This run uses the IHP SG13G2 PDK with a modified .lib file. The gates' delay, capacitance and power values were changed, so the results differ from those of the original IHP SG13G2. The other PDK files (.lef, .gds, wire RC) are unchanged.

--- src/rtl/dmem_lsu.sv ---
// Load/store unit between the CPU data port and a 32-bit word-wide data memory.
// Latency: an accepted access spends one ACCESS cycle, then one RESP cycle; an error goes straight to RESP.
// Backpressure: req_ready is high only in IDLE; the response is held until rsp_ready.
//
// Ports:
//   clock, resetn           clock and asynchronous active-low reset
//   req_*                   byte-addressed request (valid/ready), size, signedness, store data
//   rsp_*                   response (valid/ready), extended load data, error flag
//   mem_*                   memory side: word addresses, lane-shifted data, byte enables, write enable, read data
module dmem_lsu #(
  parameter int unsigned ADDR_W    = 15,
  parameter logic [31:0] BASE_ADDR = 32'h0001_0000
) (
  input  logic              clock,
  input  logic              resetn,
  input  logic              req_valid,
  output logic              req_ready,
  input  logic              req_we,
  input  logic [31:0]       req_addr,
  input  logic [1:0]        req_size,
  input  logic              req_unsigned,
  input  logic [31:0]       req_wdata,
  output logic              rsp_valid,
  input  logic              rsp_ready,
  output logic [31:0]       rsp_rdata,
  output logic              rsp_err,
  output logic [ADDR_W-1:0] mem_rdaddress,
  output logic [ADDR_W-1:0] mem_wraddress,
  output logic [31:0]       mem_data,
  output logic [3:0]        mem_byteena,
  output logic              mem_wren,
  input  logic [31:0]       mem_q
);

  typedef enum logic [1:0] {
    S_IDLE   = 2'd0,
    S_ACCESS = 2'd1,
    S_RESP   = 2'd2
  } state_t;

  localparam logic [1:0] SZ_BYTE = 2'b00;
  localparam logic [1:0] SZ_HALF = 2'b01;
  localparam logic [1:0] SZ_WORD = 2'b10;

  // Size of the mapped window in bytes.
  localparam logic [31:0] MEM_BYTES = 32'd4 << ADDR_W;

  state_t              r_state;
  state_t              w_state_nxt;

  logic                r_we;
  logic [1:0]          r_addr_lo;
  logic [1:0]          r_size;
  logic                r_unsigned;
  logic [31:0]         r_wdata;
  logic [ADDR_W-1:0]   r_word;
  logic [31:0]         r_rsp_rdata;
  logic                r_rsp_err;

  logic [31:0]         w_off;
  logic                w_err;
  logic                w_accept;
  logic [3:0]          w_store_be;
  logic [31:0]         w_store_data;
  logic [7:0]          w_ld_byte;
  logic [15:0]         w_ld_half;
  logic [31:0]         w_ld_ext;

  // Offset wraps modulo 2^32, so addresses below BASE_ADDR land far out of range.
  assign w_off = req_addr - BASE_ADDR;

  assign w_err = (req_size == 2'b11)
              || ((req_size == SZ_HALF) && req_addr[0])
              || ((req_size == SZ_WORD) && (req_addr[1:0] != 2'b00))
              || (w_off >= MEM_BYTES);

  assign w_accept = req_valid && req_ready;

  // FSM: state register
  always_ff @(posedge clock or negedge resetn) begin
    if (!resetn) begin
      r_state <= S_IDLE;
    end else begin
      r_state <= w_state_nxt;
    end
  end

  // FSM: next state and control outputs
  always_comb begin
    w_state_nxt = r_state;
    req_ready   = 1'b0;
    rsp_valid   = 1'b0;
    mem_wren    = 1'b0;
    mem_byteena = 4'b0000;
    case (r_state)
      S_IDLE: begin
        req_ready = 1'b1;
        if (req_valid) begin
          w_state_nxt = w_err ? S_RESP : S_ACCESS;
        end
      end
      S_ACCESS: begin
        w_state_nxt = S_RESP;
        if (r_we) begin
          mem_wren    = 1'b1;
          mem_byteena = w_store_be;
        end
      end
      S_RESP: begin
        rsp_valid = 1'b1;
        if (rsp_ready) begin
          w_state_nxt = S_IDLE;
        end
      end
      default: w_state_nxt = S_IDLE;
    endcase
  end

  // Store lane placement: data is replicated so the byte enables alone pick the lane.
  always_comb begin
    w_store_be   = 4'b1111;
    w_store_data = r_wdata;
    case (r_size)
      SZ_BYTE: begin
        w_store_be   = 4'b0001 << r_addr_lo;
        w_store_data = {4{r_wdata[7:0]}};
      end
      SZ_HALF: begin
        w_store_be   = r_addr_lo[1] ? 4'b1100 : 4'b0011;
        w_store_data = {2{r_wdata[15:0]}};
      end
      default: begin
        w_store_be   = 4'b1111;
        w_store_data = r_wdata;
      end
    endcase
  end

  // Load lane extraction and extension
  always_comb begin
    w_ld_byte = mem_q[7:0];
    case (r_addr_lo)
      2'd0:    w_ld_byte = mem_q[7:0];
      2'd1:    w_ld_byte = mem_q[15:8];
      2'd2:    w_ld_byte = mem_q[23:16];
      default: w_ld_byte = mem_q[31:24];
    endcase
    w_ld_half = r_addr_lo[1] ? mem_q[31:16] : mem_q[15:0];
    w_ld_ext  = mem_q;
    case (r_size)
      SZ_BYTE: w_ld_ext = {{24{w_ld_byte[7]  & ~r_unsigned}}, w_ld_byte};
      SZ_HALF: w_ld_ext = {{16{w_ld_half[15] & ~r_unsigned}}, w_ld_half};
      default: w_ld_ext = mem_q;
    endcase
  end

  // Request capture and response registers
  always_ff @(posedge clock or negedge resetn) begin
    if (!resetn) begin
      r_we        <= 1'b0;
      r_addr_lo   <= 2'b00;
      r_size      <= 2'b00;
      r_unsigned  <= 1'b0;
      r_wdata     <= 32'd0;
      r_word      <= '0;
      r_rsp_rdata <= 32'd0;
      r_rsp_err   <= 1'b0;
    end else begin
      if (w_accept) begin
        r_we        <= req_we;
        r_addr_lo   <= req_addr[1:0];
        r_size      <= req_size;
        r_unsigned  <= req_unsigned;
        r_wdata     <= req_wdata;
        r_word      <= w_off[ADDR_W+1:2];
        r_rsp_err   <= w_err;
        r_rsp_rdata <= 32'd0;
      end
      if (r_state == S_ACCESS) begin
        r_rsp_rdata <= r_we ? 32'd0 : w_ld_ext;
      end
      if ((r_state == S_RESP) && rsp_ready) begin
        r_rsp_rdata <= 32'd0;
        r_rsp_err   <= 1'b0;
      end
    end
  end

  assign mem_rdaddress = r_word;
  assign mem_wraddress = r_word;
  assign mem_data      = w_store_data;
  assign rsp_rdata     = r_rsp_rdata;
  assign rsp_err       = r_rsp_err;

endmodule

--- config.mk ---
export PLATFORM = ihp-sg13g2
export DESIGN_NAME = dmem_lsu
export DESIGN_NICKNAME = d
export VERILOG_FILES = /design/src/rtl/dmem_lsu.sv
export SDC_FILE = /design/constraint.sdc
export NUM_CORES = 1
export LEC_CHECK = 0
export ABC_AREA = 1
export BUFFER_PORTS_ARGS = -buffer_cell sg13g2_buf_2
export CAP_MARGIN = 15
export CORE_MARGIN = 20
export CORE_UTILIZATION = 50
export DETAILED_ROUTE_END_ITERATION = 6
export GPL_ROUTABILITY_DRIVEN = 0
export GPL_TIMING_DRIVEN = 0
export LIB_FILES = /design/modified/sg13g2_stdcell_typ_1p20V_25C.lib
export PLACE_DENSITY = 0.86
export SETUP_SLACK_MARGIN = 0.4
export SLEW_MARGIN = 20
export SYNTH_ARGS = -nofsm -noshare
export SYNTH_HDL_FRONTEND = slang
export SYNTH_SLANG_ARGS = --single-unit
--- constraint.sdc ---
create_clock -name clock -period 2.15 [get_ports clock]
set_input_delay 0.1075 -clock clock [delete_from_list [all_inputs] [get_ports clock]]
set_output_delay 0.1075 -clock clock [all_outputs]
set_load 0.005 [all_outputs]
--- ihp-sg13g2_excerpts/config.mk ---
# Excerpt of ihp-sg13g2/config.mk
# The design's config.mk overrides what is set with ?=.
export DONT_USE_CELLS += \
sg13g2_lgcp_1 \
sg13g2_sighold \
sg13g2_slgcp_1 \
sg13g2_dfrbp_2
export MIN_ROUTING_LAYER    ?= Metal2
export MAX_ROUTING_LAYER    ?= Metal5
--- ihp-sg13g2_excerpts/tech.lef ---
# Excerpt of ihp-sg13g2/lef/sg13g2_tech.lef
LAYER Metal1
  TYPE ROUTING ;
  DIRECTION HORIZONTAL ;
  PITCH 0.42 ;
  WIDTH 0.16 ;
END Metal1
LAYER Metal2
  TYPE ROUTING ;
  DIRECTION VERTICAL ;
  PITCH 0.48 ;
  WIDTH 0.20 ;
END Metal2
LAYER Metal3
  TYPE ROUTING ;
  DIRECTION HORIZONTAL ;
  PITCH 0.42 ;
  WIDTH 0.20 ;
END Metal3
LAYER Metal4
  TYPE ROUTING ;
  DIRECTION VERTICAL ;
  PITCH 0.48 ;
  WIDTH 0.20 ;
END Metal4
LAYER Metal5
  TYPE ROUTING ;
  DIRECTION HORIZONTAL ;
  PITCH 0.42 ;
  WIDTH 0.20 ;
END Metal5
# Excerpt of ihp-sg13g2/lef/sg13g2_stdcell.lef
SITE CoreSite
  CLASS CORE ;
  SIZE 0.48 BY 3.78 ;
END CoreSite
--- ihp-sg13g2_excerpts/setRC.tcl ---
# Excerpt of ihp-sg13g2/setRC.tcl
# Resistance in kohm and capacitance in pF, per um of wire. Final timing uses extracted values instead.
set_layer_rc -layer Metal2 -resistance 2.53519E-03 -capacitance 1.69121E-04
set_layer_rc -layer Metal3 -resistance 1.54329E-03 -capacitance 1.82832E-04
set_layer_rc -layer Metal4 -resistance 6.31424E-04 -capacitance 1.66454E-04
set_layer_rc -layer Metal5 -resistance 6.84051E-04 -capacitance 8.57431E-05
set_wire_rc -signal -resistance 2.07259E-03 -capacitance 1.73072E-04
set_wire_rc -clock -resistance 2.48603E-03 -capacitance 1.44812E-04
--- ihp-sg13g2_excerpts/modified/cells.lib ---
/* modified .lib: these are not the original PDK's values */
/* Excerpt of the modified library that the flow read. Cells: for some kinds of gate, the type with
   the most total area after synthesis (run 1). Some cells of the worst setup path after layout (run
   1) are included. Some of that path's arcs have their delay table, with only the index points near
   the path's slews and loads. The other tables are samples, cut to their first index points. Other
   cells, attributes and tables are omitted. */
/* /design/modified/sg13g2_stdcell_typ_1p20V_25C.lib (modified) */
library (sg13g2_stdcell_typ_1p20V_25C) {
  delay_model : table_lookup;
  capacitive_load_unit (1,pf);
  leakage_power_unit : "1pW";
  time_unit : "1ns";
  voltage_unit : "1V";
  nom_voltage : 1.2;
  power_lut_template (POWER_7x7ds1) {
    variable_1 : input_transition_time;
    variable_2 : total_output_net_capacitance;
  }
  lu_table_template (TIMING_DELAY_7x7ds1) {
    variable_1 : input_net_transition;
    variable_2 : total_output_net_capacitance;
  }
  power_lut_template (passive_POWER_7x1ds1) {
    variable_1 : input_transition_time;
  }
  cell (sg13g2_a21oi_1) {
    area : 9.072;
    cell_leakage_power : 155.689;
    pin (Y) {
      direction : "output";
      function : "!((A1*A2)+B1)";
      timing () {
        related_pin : "A1";
        timing_sense : negative_unate;
        timing_type : combinational;
        cell_rise (TIMING_DELAY_7x7ds1) {
          index_1 ("0.0186, 0.0966, 0.174");
          index_2 ("0.001, 0.0234");
          values ( \
            "0.0891294, 0.339536", \
            "0.138031, 0.401208", \
            "0.1648, 0.453059" \
          );
        }
      }
    }
    pin (A1) {
      direction : "input";
      capacitance : 0.00298378;
    }
    pin (A2) {
      direction : "input";
      capacitance : 0.003019;
    }
    pin (B1) {
      direction : "input";
      capacitance : 0.00284951;
    }
  }
  cell (sg13g2_and3_1) {
    area : 12.7008;
    cell_leakage_power : 290.391;
    pin (X) {
      direction : "output";
      function : "(A*B*C)";
      timing () {
        related_pin : "A";
        timing_sense : positive_unate;
        timing_type : combinational;
        cell_rise (TIMING_DELAY_7x7ds1) {
          index_1 ("0.0186, 0.0966, 0.174");
          index_2 ("0.001, 0.0234");
          values ( \
            "0.11777, 0.216815", \
            "0.159427, 0.259142", \
            "0.189752, 0.291478" \
          );
        }
      }
    }
    pin (A) {
      direction : "input";
      capacitance : 0.00225679;
    }
    pin (B) {
      direction : "input";
      capacitance : 0.00223782;
    }
    pin (C) {
      direction : "input";
      capacitance : 0.00224501;
    }
  }
  cell (sg13g2_buf_1) {
    area : 7.2576;
    cell_leakage_power : 184.229;
    pin (X) {
      direction : "output";
      function : "A";
    }
    pin (A) {
      direction : "input";
      capacitance : 0.00239919;
    }
  }
  cell (sg13g2_buf_8) {
    area : 23.5872;
    pin (X) {
      direction : "output";
      function : "A";
      timing () {
        related_pin : "A";
        timing_sense : positive_unate;
        timing_type : combinational;
        cell_fall (TIMING_DELAY_7x7ds1) {
          index_1 ("0.0186, 0.0966, 0.174");
          index_2 ("0.001, 0.1872, 0.312");
          values ( \
            "0.0863659, 0.17616, 0.225094", \
            "0.137271, 0.228723, 0.277739", \
            "0.171164, 0.26558, 0.314616" \
          );
        }
      }
    }
    pin (A) {
      direction : "input";
      capacitance : 0.00907973;
    }
  }
  cell (sg13g2_dfrbpq_1) {
    area : 48.9888;
    cell_leakage_power : 704.512;
    pin (Q) {
      direction : "output";
      function : "IQ";
      timing () {
        related_pin : "CLK";
        timing_sense : non_unate;
        timing_type : rising_edge;
        cell_fall (TIMING_DELAY_7x7ds1) {
          index_1 ("0.0186, 0.0966");
          index_2 ("0.001, 0.0234, 0.039");
          values ( \
            "0.23297, 0.315768, 0.368034", \
            "0.28976, 0.372748, 0.425221" \
          );
        }
      }
    }
    pin (CLK) {
      direction : "input";
      capacitance : 0.00274198;
      internal_power () {
        rise_power (passive_POWER_7x1ds1) {
          index_1 ("0.0186, 0.0966");
          values ( \
            "0.00751182, 0.00724914" \
          );
        }
      }
    }
    pin (D) {
      direction : "input";
      capacitance : 0.00140542;
    }
    pin (RESET_B) {
      direction : "input";
      capacitance : 0.00503579;
    }
    ff (IQ,IQN) {
      clear : "RESET_B'";
      clocked_on : "CLK";
      next_state : "D";
    }
  }
  cell (sg13g2_inv_1) {
    area : 5.4432;
    cell_leakage_power : 84.4243;
    pin (Y) {
      direction : "output";
      function : "!(A)";
      timing () {
        related_pin : "A";
        timing_sense : negative_unate;
        timing_type : combinational;
        cell_fall (TIMING_DELAY_7x7ds1) {
          index_1 ("0.0966, 0.174, 0.3294");
          index_2 ("0.001, 0.0234");
          values ( \
            "0.0523831, 0.155562", \
            "0.066537, 0.200501", \
            "0.0844379, 0.267749" \
          );
        }
      }
    }
    pin (A) {
      direction : "input";
      capacitance : 0.00249468;
    }
  }
  cell (sg13g2_mux2_1) {
    area : 18.144;
    cell_leakage_power : 364.582;
    pin (X) {
      direction : "output";
      function : "(!S*A0)+(S*A1)";
      timing () {
        related_pin : "A0";
        timing_sense : positive_unate;
        timing_type : combinational;
        cell_rise (TIMING_DELAY_7x7ds1) {
          index_1 ("0.0186, 0.0966");
          index_2 ("0.001, 0.0234");
          values ( \
            "0.0964255, 0.182619", \
            "0.13977, 0.226369" \
          );
        }
      }
      internal_power () {
        related_pin : "S";
        rise_power (POWER_7x7ds1) {
          index_1 ("0.0186, 0.0966");
          index_2 ("0.001, 0.0234");
          values ( \
            "0.00553683, 0.005769", \
            "0.00548111, 0.00570151" \
          );
        }
      }
    }
    pin (A0) {
      direction : "input";
      capacitance : 0.00272494;
    }
    pin (A1) {
      direction : "input";
      capacitance : 0.00282692;
    }
    pin (S) {
      direction : "input";
      capacitance : 0.0049493;
    }
  }
  cell (sg13g2_nand2_1) {
    area : 7.2576;
    cell_leakage_power : 111.306;
    pin (Y) {
      direction : "output";
      function : "!(A*B)";
      internal_power () {
        related_pin : "B";
        rise_power (POWER_7x7ds1) {
          index_1 ("0.0186, 0.0966, 0.174");
          index_2 ("0.001, 0.0234");
          values ( \
            "0.00111253, 0.00119667", \
            "0.00102552, 0.00111903", \
            "0.00109187, 0.00108386" \
          );
        }
      }
    }
    pin (A) {
      direction : "input";
      capacitance : 0.00242418;
    }
    pin (B) {
      direction : "input";
      capacitance : 0.00250162;
    }
  }
  cell (sg13g2_nand2b_2) {
    area : 14.5152;
    pin (Y) {
      direction : "output";
      function : "!(!A_N*B)";
      timing () {
        related_pin : "A_N";
        timing_sense : positive_unate;
        timing_type : combinational;
        cell_fall (TIMING_DELAY_7x7ds1) {
          index_1 ("0.0186, 0.0966, 0.174");
          index_2 ("0.001, 0.0468, 0.078");
          values ( \
            "0.112846, 0.252232, 0.341665", \
            "0.163999, 0.303686, 0.393234", \
            "0.199042, 0.340448, 0.430029" \
          );
        }
      }
    }
    pin (A_N) {
      direction : "input";
      capacitance : 0.00184773;
    }
    pin (B) {
      direction : "input";
      capacitance : 0.00471715;
    }
  }
  cell (sg13g2_nor2_1) {
    area : 7.2576;
    cell_leakage_power : 95.362;
    pin (Y) {
      direction : "output";
      function : "!(A+B)";
    }
    pin (A) {
      direction : "input";
      capacitance : 0.00258458;
    }
    pin (B) {
      direction : "input";
      capacitance : 0.0024812;
    }
  }
  cell (sg13g2_nor2_2) {
    area : 10.8864;
    pin (Y) {
      direction : "output";
      function : "!(A+B)";
      timing () {
        related_pin : "B";
        timing_sense : negative_unate;
        timing_type : combinational;
        cell_rise (TIMING_DELAY_7x7ds1) {
          index_1 ("0.0186, 0.0966");
          index_2 ("0.001, 0.0234");
          values ( \
            "0.0437959, 0.140037", \
            "0.0727347, 0.187871" \
          );
        }
      }
    }
    pin (A) {
      direction : "input";
      capacitance : 0.00493282;
    }
    pin (B) {
      direction : "input";
      capacitance : 0.00476367;
    }
  }
  cell (sg13g2_o21ai_1) {
    area : 9.072;
    cell_leakage_power : 132.972;
    pin (Y) {
      direction : "output";
      function : "!((A1+A2)*B1)";
      timing () {
        related_pin : "A2";
        timing_sense : negative_unate;
        timing_type : combinational;
        cell_rise (TIMING_DELAY_7x7ds1) {
          index_1 ("0.0186, 0.0966, 0.174");
          index_2 ("0.001, 0.0234");
          values ( \
            "0.0982528, 0.363492", \
            "0.147668, 0.423347", \
            "0.182351, 0.481816" \
          );
        }
      }
    }
    pin (A1) {
      direction : "input";
      capacitance : 0.00296696;
    }
    pin (A2) {
      direction : "input";
      capacitance : 0.00293973;
    }
    pin (B1) {
      direction : "input";
      capacitance : 0.00282447;
    }
  }
}
# results with the modified .lib
# Cells and area after synthesis (run 1), for the excerpt's cell types
synth_cell_usage:
  columns: ["lib_cell", "count", "area_um2"]
  rows:
  - ["dfrbpq_1", 88, 4311.0]
  - ["nand2_1", 188, 1364.4]
  - ["mux2_1", 47, 852.8]
  - ["o21ai_1", 33, 299.4]
  - ["buf_1", 36, 261.3]
  - ["buf_8", 8, 188.7]
  - ["inv_1", 34, 185.1]
  - ["nor2_1", 14, 101.6]
  - ["a21oi_1", 3, 27.2]
  - ["nor2_2", 2, 21.8]
  - ["nand2b_2", 1, 14.5]
  - ["and3_1", 1, 12.7]
  - ["other types (11)", 97, 954.4]
  - ["total", 552, 8594.8]

# Worst setup path after layout (run 1), arc by arc
# Extracted parasitics: loads include the wires, and delays are computed at the effective capacitance, not at the whole load.
layout_launch:
  path_type: "reg2out"
  launch_clock_arrival_ns: 0.4884
layout_arcs:
  columns: ["lib_cell", "arc", "edge_in_out", "wire_delay_in_ns", "input_transition_ns", "fanout", "load_cap_pF", "arc_delay_ns"]
  rows:
  - ["dfrbpq_1", "CLK to Q", "rise to fall", 0.0000, 0.0566, 1, 0.0109, 0.2972]
  - ["buf_8", "A to X", "fall to fall", 0.0002, 0.0634, 3, 0.0145, 0.1222]
  - ["nand2b_2", "A_N to Y", "fall to fall", 0.0001, 0.0308, 2, 0.0078, 0.1417]
  - ["nor2_2", "B to Y", "fall to rise", 0.0000, 0.0692, 1, 0.0106, 0.1090]
  - ["buf_8", "A to X", "rise to rise", 0.0001, 0.0941, 2, 0.0275, 0.1410]
  - ["buf_16", "A to X", "rise to rise", 0.0006, 0.0409, 3, 0.0188, 0.0962]
  - ["nor2_2", "B to Y", "rise to fall", 0.0004, 0.0270, 2, 0.0112, 0.0500]
  - ["buf_2", "A to X", "fall to fall", 0.0001, 0.0470, 2, 0.0160, 0.1295]
  - ["buf_8", "A to X", "fall to fall", 0.0002, 0.0508, 2, 0.0072, 0.1104]
  - ["o21ai_1", "A2 to Y", "fall to rise", 0.0000, 0.0268, 1, 0.0068, 0.1726]
  - ["inv_1", "A to Y", "rise to fall", 0.0001, 0.1688, 1, 0.0060, 0.0952]
  - ["buf_2", "A to X", "fall to fall", 0.0001, 0.0656, 1, 0.0153, 0.1401]
layout_capture:
  arrival_time_ns: 2.0958
  t_required_ns: 2.0425
  slack_ns: -0.0533

# results with the modified .lib
==> results.yml, run 1 <==
outcome:
  status: "finished, violations left"
  violations: "max-fanout violations, negative setup slack"
power:
  powerDensity_nw_per_um2: 315
  leakage_nw: 496
  peakVddDrop_uv: 4690
setup_path:
  reg2reg_to: "rsp_rdata[14]$_DFFE_PN0P_"
  endpoint: "mem_byteena[1]"
  r2r-start: "r_size[1]$_DFFE_PN0P_"
  ff2ff_setup_slack_ns: 0.08
  critPathLaunchType: "flip-flop"
  cp.arrival_ns: 2.10
  setup.worst_path.end_class: "output port"
  worstSetupPathType: "flip-flop to output port"
  worst_r2r_path_depth: 15
  startpoint: "r_size[1]$_DFFE_PN0P_"
  required_ns: 2.04
  cp_max_fo: 3
synthesis:
  yosys-top-cells-count: "nand2_1, dfrbpq_1, nand3_1, mux2_1, buf_1"
  ys.flop_type: "dfrbpq_1"
  synth_top_area_cell: "dfrbpq_1"
  synth.distinct_cells: 23
  yosysWarnings: 1
  synth.net_count: 656
  synth_area_leaders: "dfrbpq_1, nand2_1, mux2_1"
  synth_area_per_cell_sq_um: 15.6
  seq_area_frac_synth_pct: 50.2
  mappedNetlistArea_sq_um: 8590
  synthCells: 552
  synth_seq_cells: 88
  synth_most_common_cell: "nand2_1"
  synth_top_area_share_pct: 50.2
timing:
  hold_viol_final: 0
  period_minus_slack_ns: 2.20
  fin_crit_sh_pct: 102
  worstMarginPinSlew_ns: 0.345
  drv_fanout: 1
  final_max_slew_viol_count: 0
  max_clock_freq_ghz: 0.454
  hold_ws_ns: 0.0317
  clock_skew_ns: 0.00686
  rsz0062_at_grt: "true"
  setup_viol: 5
  fin_ws_ns: -0.0533
  slew_headroom_pct: 86.3
die:
  die_y_um: 171
  core_area_sq_um: 16300
  ioPinCount: 206
  taps: 0
  initial_core_util_pct: 52.8
  die_w_um: 171
  die_area_sq_um: 29300
  rows: 33
global_routing:
  grt_max_degree: 17
  antenna_found_initial: 0
  grt_pass1_wl_um: 40000
  grt_usage_pct: 12.6
  grt_pass1_vias: 5195
  grt_overflow: 0
min_path:
  holdCritPathClass: "input port to flip-flop"
routing:
  dr.pass1.iters: 5
  num_vias: 5403
  wirelength_um: 28600
  drtIter0Drc: 474
  ant_nets: 0
  viasPerCell: 5.87
  drc: 0
  wl_per_cell_um: 31.1
placement:
  pre_cts_slack_ns: -0.364
  portBuffers: 205
  dpl.hpwl_um: 19300
  dp_cells: 798
  detailed_place.area_sq_um: 10800
clock_tree:
  htree_levels: 4
  root_buffer: "buf_4"
  clkTransAtPathRegs_ns: 0.06
  cts_tree: "done"
  clock-sinks: 88
  numCtsBuffers: 17
  clockBufferDepth: 2
  insertion_delay_ns: 0.49
layout:
  fill_cells: 549
  drive_gt1_share_pct: 39.2
  nets: 1018
  final_area_sq_um: 13500
  final_cells: 920
  insertedDiodeCount: 0
  area_delta_synth_final_pct: 57.0
  final-seq-area_sq_um: 4310
  multi_input_area_sq_um: 3620
run:
  maxCapViolations: 0
-- metrics by stage --
stage          util, %  setup TNS (ns)  total power [mW]
2_1_floorplan        -               0              2.24
3_3_place_gp      64.2               0              2.68
3_5_place_dp      66.0           -3.69              2.76
4_1_cts           79.3               0              4.01
5_1_grt           82.9           -1.18              4.43
6_report          82.9          -0.148              4.25
-- flip-flops by register name (all words and copies together) (netlist names) --
name and flops:
mem_rdaddress 15, r_addr_lo 2, r_we 1, rsp_err 1
r_wdata 32, r_size 2, r_state 2, rsp_rdata 32
r_unsigned 1
-- routing by layer --
metal	vias up	GRT usage, %	routed length (um)
Metal1	2536	-	-
Metal2	2512	34.5	15200
Metal3	350	16.9	10900
Metal4	5	1.38	2490
Metal5	-	0	49
-- worst max-delay path, cell delays in order, from the launching register on --
cell and delay (ns):
dfrbpq_1 0.30, buf_8 0.12, nand2b_2 0.14, nor2_2 0.11, buf_8 0.14, buf_16 0.10, nor2_2 0.05, buf_2 0.13
buf_8 0.11, o21ai_1 0.17, inv_1 0.10, buf_2 0.14
-- cell type report --
cell class / instances / area share, %
plain buffers: 56 / 5.50
clock buffers: 25 / 3.44
flip-flops and latches: 88 / 32.0
inverters: 36 / 1.57
multi-input cells: 372 / 26.8
repair buffers: 343 / 30.7
-- worst min-delay path by stage --
stage | startpoint | to | slack (ns) | cells past startpoint
after floorplan | resetn | mem_rdaddress[0]$_DFFE_PN0P_ | 0.25 | 0
after global placement | req_addr[16] | mem_rdaddress[14]$_DFFE_PN0P_ | 0.36 | 2
after detailed placement | req_addr[16] | mem_rdaddress[14]$_DFFE_PN0P_ | 0.36 | 2
after CTS | mem_q[1] | rsp_rdata[1]$_DFFE_PN0P_ | 0.007 | 5
after global routing | mem_q[21] | rsp_rdata[21]$_DFFE_PN0P_ | 0.01 | 5
final | mem_q[19] | rsp_rdata[19]$_DFFE_PN0P_ | 0.03 | 5
-- layout by cell type (no fill, tap or decap), types with 3 or more instances in the layout --
master / Yosys / layout
buf_8: 8 / 43
o21ai_1: 33 / 33
dlygate4sd3_1: 0 / 56
mux2_1: 47 / 47
nand2_2: 24 / 50
inv_1: 34 / 33
buf_4: 4 / 8
nor2_2: 2 / 6
buf_2: 7 / 230
buf_16: 0 / 15
dfrbpq_1: 88 / 87
buf_1: 36 / 70
nand2_1: 188 / 162
nand3_1: 49 / 49
nor2_1: 14 / 10
nor2b_1: 5 / 3
-- kinds of logic (layout without fill, tap and decap cells) --
group | after synthesis | in the layout | synth area share, %
compound gates | 36 | 36 | 3.80
buf+inv | 92 | 460 | 9.18
flops | 88 | 88 | 50.2
mux | 47 | 47 | 9.92
simple gates | 289 | 289 | 26.9
-- where the power goes --
group | total (mW) | internal [mW] | switching (mW)
Clock | 0.985 | 0.526 | 0.459
Combinational | 1.48 | 0.769 | 0.709
Sequential | 1.78 | 1.68 | 0.107
Total | 4.25 | 2.97 | 1.27
-- timing repair --
item | in CTS | in global routing
gates resized for setup | 73 | 79
pin swaps | 14 | 32
cloned | 0 | 0
hold endpoints to repair | 57 | 0
setup buffers | 26 | 14
endpoints found under the setup margin | 76 | 83
hold buffers | 58 | 0
(Power assumes the default switching activity.)
==> run 2: changes to the inputs <==
- clock period: 2.15 -> 2.3 ns (I/O delays scaled with it)
# results with the modified .lib
==> run 2 against run 1 <==
Via count decreased by 0.54%. Non-clock buffer count fell by 3. Clock skew increased by 0.00091 ns. Register-to-register slack gained 0.10 ns. Design area fell by 1.0%. The flow finishes with violations (max-fanout violations). Critical endpoint is now mem_byteena[0]. Setup slack better by 0.12 ns. Core utilization shrank 0.86 points. Largest cell class unchanged. Clock-buffer cell count unchanged. Routed wire length about the same. Critical path depth is 2 higher.
==> results.yml, run 2 (synthesized netlist as in run 1, its figures left out) <==
layout:
  nets: 1015
  insertedDiodeCount: 0
  multi_input_area_sq_um: 3580
  final_core_util_pct: 82.0
  layout_common_cells: "buf_2, nand2_1, dfrbpq_1"
  final-seq-area_sq_um: 4310
  final_common_cell: "buf_2"
  fill_cells: 564
  area_delta_synth_final_pct: 55.4
  drive_gt1_share_pct: 37.5
outcome:
  violations: "max-fanout violations"
  status: "finished, violations left"
clock_tree:
  numCtsBuffers: 17
  clkTransAtPathRegs_ns: 0.06
  root_buffer: "buf_4"
  clockBufferDepth: 2
  insertion_delay_ns: 0.50
  htree_levels: 4
  cts_tree: "done"
  clock-sinks: 88
setup_path:
  critPathLaunchType: "flip-flop"
  worst_r2r_path_depth: 15
  worstSetupPathType: "flip-flop to output port"
  cp.arrival_ns: 2.12
  cp_max_fo: 3
  setup.worst_path.end_class: "output port"
  required_ns: 2.18
routing:
  ant_nets: 0
  wl_per_cell_um: 31.2
  viasPerCell: 5.86
  drc: 0
  num_vias: 5374
  drtIter0Drc: 360
  wirelength_um: 28600
  dr.pass1.iters: 5
run:
  maxCapViolations: 0
timing:
  hold_ws_ns: 0.0173
  setup_tns_ns: 0
  fin_crit_sh_pct: 97.0
  clock_skew_ns: 0.00777
  hold_viol_final: 0
  max_clock_freq_ghz: 0.448
  final_max_slew_viol_count: 0
  slew_headroom_pct: 85.2
  period_minus_slack_ns: 2.23
  worstMarginPinSlew_ns: 0.371
  rsz0062_at_grt: "true"
  setup_viol: 0
  drv_fanout: 1
global_routing:
  grt_usage_pct: 12.3
  grt_pass1_wl_um: 39200
  grt_max_degree: 17
  grt_overflow: 0
  antenna_found_initial: 0
  grt_pass1_vias: 5131
die:
  taps: 0
  core_area_sq_um: 16300
  initial_core_util_pct: 52.8
  ioPinCount: 206
  rows: 33
  die_w_um: 171
  die_y_um: 171
  die_area_sq_um: 29300
power:
  leakage_nw: 497
  p_comb_share_pct: 34.8
  p_seq_share_pct: 42.0
  finalPower_mw: 3.98
  p_sw_mw: 1.20
  powerDensity_nw_per_um2: 298
  power.share.clock_pct: 23.2
  switching_share_pct: 30.2
  peakVddDrop_uv: 3850
  intPower_mw: 2.77
placement:
  dpl.hpwl_um: 19300
  portBuffers: 205
min_path:
  hold-path-cell-count: 5
  holdCritPathClass: "input port to flip-flop"
[run 2: worst paths after layout]
path | from | endpoint | slack (ns)
worst max-delay path | r_size[1]$_DFFE_PN0P_ | mem_byteena[0] | 0.07
worst min-delay path | mem_q[1] | rsp_rdata[1]$_DFFE_PN0P_ | 0.02
worst max register to register | r_size[1]$_DFFE_PN0P_ | rsp_rdata[6]$_DFFE_PN0P_ | 0.18
worst min register to register | rsp_rdata[10]$_DFFE_PN0P_ | rsp_rdata[10]$_DFFE_PN0P_ | 0.46
max in group asynchronous | resetn | rsp_rdata[19]$_DFFE_PN0P_ | 1.28
min in group asynchronous | resetn | rsp_err$_DFFE_PN0P_ | 0.18
[run 2: area by class of cell]
class                      instances  share of cell area [%]
buffer                            56                    5.58
clock buffer                      25                    3.48
inverter                          36                    1.56
multi-input combinational        372                    26.8
sequential                        88                    32.3
timing repair buffer             340                    30.3
[run 2: metrics by stage]
step	instances	setup slack, ns	instance area, sq um
2_1_floorplan	552	0.769	8590
3_3_place_gp	757	0.267	10500
3_5_place_dp	798	-0.221	10800
4_1_cts	904	0.152	12700
5_1_grt	917	-0.0276	13400
6_report	917	0.0693	13400
[run 2: worst max-delay path: stages (launching register included)]
cell	delay (ns)
dfrbpq_1	0.29
buf_8	0.12
nand2b_2	0.14
nor2_2	0.11
buf_8	0.14
buf_16	0.10
nor2_2	0.05
buf_1	0.11
inv_2	0.04
nand2b_1	0.16
buf_8	0.17
nand2_2	0.04
inv_2	0.04
buf_2	0.10
[run 2: timing repair]
action / in CTS / in global routing
resized for setup: 61 / 65
endpoints found under the setup margin: 68 / 77
hold buffers: 57 / 0
endpoints found under the hold margin: 56 / 0
pin swaps: 12 / 19
cloned: 0 / 0
setup buffers: 24 / 13
[run 2: power by group through the flow]
stage	registers (mW)	logic (mW)	clock network, mW
after detailed placement	1.67	0.905	0
final	1.67	1.38	0.922
after floorplan	1.65	0.447	0
after CTS	1.66	1.14	0.917
after global routing	1.68	1.47	0.993
after global placement	1.67	0.832	0
[run 2: routing by layer]
layer,up-vias,global-route usage (%),wire (um)
Metal1,2535,-,-
Metal2,2493,34.1,15100
Metal3,346,16.7,11000
Metal4,0,0.816,2480
Metal5,-,0,0
==> run 3: changes to the inputs <==
- CORE_UTILIZATION: 50 -> 51
- CTS_BUF_LIST: not set -> sg13g2_buf_8
- PLACE_DENSITY: 0.86 -> 0.87
# results with the modified .lib
==> run 3 against run 2 <==
The run still ends with max-fanout violations unresolved. Cell count down 6.8%. Critical path depth down 2. Clock-buffer cell count down 8. Power down 7.4%. Critical path type unchanged. Critical endpoint is now mem_byteena[1]. Largest cell class is now sequential cells.
==> results.yml, run 3 (synthesized netlist as in run 1, its figures left out) <==
outcome:
  status: "finished, violations left"
  violations: "max-fanout violations"
routing:
  drtIter0Drc: 332
  num_vias: 4810
  viasPerCell: 5.63
  wirelength_um: 24000
  drc: 0
  ant_nets: 0
  wl_per_cell_um: 28.0
  wl_metal4_um: 983
  wl_metal2_um: 12900
  dr_wl_metal3_um: 10000
  dr.pass1.iters: 5
timing:
  fin_crit_sh_pct: 86.7
  hold_viol_final: 0
  drv_fanout: 1
  final_max_slew_viol_count: 0
  rsz0062_at_grt: "true"
  period_minus_slack_ns: 1.99
  max_clock_freq_ghz: 0.502
  fin_ws_ns: 0.306
  worstMarginPinSlew_ns: 0.411
  clock_skew_ns: 0.00804
  setup_viol: 0
  slew_headroom_pct: 83.6
layout:
  final_common_cell: "buf_2"
  final_cells: 855
  area_delta_synth_final_pct: 40.6
  insertedDiodeCount: 0
  final_area_sq_um: 12100
  final-seq-area_sq_um: 4310
  layout_common_cells: "buf_2, nand2_1, dfrbpq_1"
  multi_input_area_sq_um: 3570
  drive_gt1_share_pct: 37.3
  fill_cells: 706
  nets: 953
placement:
  pre_cts_slack_ns: -0.209
  detailed_place.area_sq_um: 10800
  portBuffers: 205
  dpl.hpwl_um: 19000
  dp_cells: 798
setup_path:
  r2r-start: "r_size[1]$_DFFE_PN0P_"
  reg2reg_to: "rsp_rdata[7]$_DFFE_PN0P_"
  cp_num_buf_inv: 7
  worst_r2r_path_depth: 13
  path_common_cell: "buf_8"
  worst_path_max_delay_cell: "dfrbpq_1"
  cp_top_family: "buffers and inverters"
  setup.worst_path.end_class: "output port"
  slowest_delay_ns: 0.28
  path_cells: "buf_8, nand2b_2, nor2_2, buf_8, buf_16, nor2_2, buf_2, buf_8, o21ai_1, inv_1, buf_2"
  cp_num_cells: 11
  worstSetupPathType: "flip-flop to output port"
  cp.arrival_ns: 1.88
  ff2ff_setup_slack_ns: 0.37
  required_ns: 2.18
  cp_max_fo: 4
  critPathLaunchType: "flip-flop"
global_routing:
  grt_max_degree: 17
  grt_overflow: 0
  grt_usage_pct: 11.0
  grt_pass1_wl_um: 34600
  grt_pass1_vias: 4712
  antenna_found_initial: 0
clock_tree:
  insertion_delay_ns: 0.34
  root_buffer: "buf_8"
  cts_tree: "done"
  numCtsBuffers: 17
  clockBufferDepth: 2
  clock-sinks: 88
  htree_levels: 4
  clkTransAtPathRegs_ns: 0.05
die:
  die_area_sq_um: 28800
  taps: 0
  core_area_sq_um: 16200
  die_w_um: 170
  die_y_um: 170
  initial_core_util_pct: 53.2
  ioPinCount: 206
  rows: 33
min_path:
  hold-path-cell-count: 3
  hp-start: "req_wdata[12]"
  holdCritPathClass: "input port to flip-flop"
  hold_end: "r_wdata[12]$_DFFE_PN0P_"
power:
  finalPower_mw: 3.68
  peakVddDrop_uv: 10500
  leakage_nw: 528
  powerDensity_nw_per_um2: 305
run:
  maxCapViolations: 0
==> run 3: tightest hold or removal path, delay by kind of cell <==
family / cells / cell delay (ns)
AO/OA/AOI/OAI: 1 / 0.07
AND/OR/NAND/NOR: 1 / 0.05
buffers and inverters: 1 / 0.08
==> run 3: where the power goes <==
part | internal (mW) | switching [mW]
sequential | 1.57 | 0.0909
combinational | 0.584 | 0.581
clock | 0.450 | 0.403
==> run 3: per-stage QoR <==
stage	setup TNS (ns)	hold slack, ns	util [%]
after global placement	0	0.363	64.7
after detailed placement	-1.04	0.380	66.5
after global routing	0	-0.00409	74.7
final	0	0.0309	74.7
after CTS	0	0.0161	72.9
after floorplan	0	0.255	-
==> run 3: final cells by class <==
class / count / share of cell area, %
Buffer: 56 / 5.56
Clock buffer: 17 / 3.32
Clock inverter: 8 / 0.360
Inverter: 36 / 1.76
Multi-Input combinational cell: 372 / 29.5
Sequential cell: 88 / 35.7
Timing Repair Buffer: 278 / 23.8
==> run 3: metal layers <==
layer,up-vias,global-route usage (%),share of wire [%]
Metal1,2406,-,-
Metal2,2198,28.8,54
Metal3,199,16.3,42
Metal4,7,0.255,4.1
Metal5,-,0,0.19
==> run 3: what timing repair did <==
item / CTS / global route
gates resized for setup: 48 / 40
pin swaps: 9 / 21
hold endpoints to repair: 0 / 1
setup buffers: 23 / 8
hold buffers: 0 / 1
endpoints found under the setup margin: 67 / 64
==> run 3: worst max path at each step <==
stage                                from                        end  slack (ns)
finish              r_size[1]$_DFFE_PN0P_             mem_byteena[1]        0.31
global route        r_size[1]$_DFFE_PN0P_             mem_byteena[1]        0.22
CTS                 r_size[1]$_DFFE_PN0P_               mem_data[15]        0.33
detailed placement  r_size[1]$_DFFE_PN0P_             mem_byteena[2]       -0.21
global placement                   resetn  rsp_rdata[10]$_DFFE_PN0P_        0.27
floorplan           r_size[1]$_DFFE_PN0P_  rsp_rdata[20]$_DFFE_PN0P_        0.77
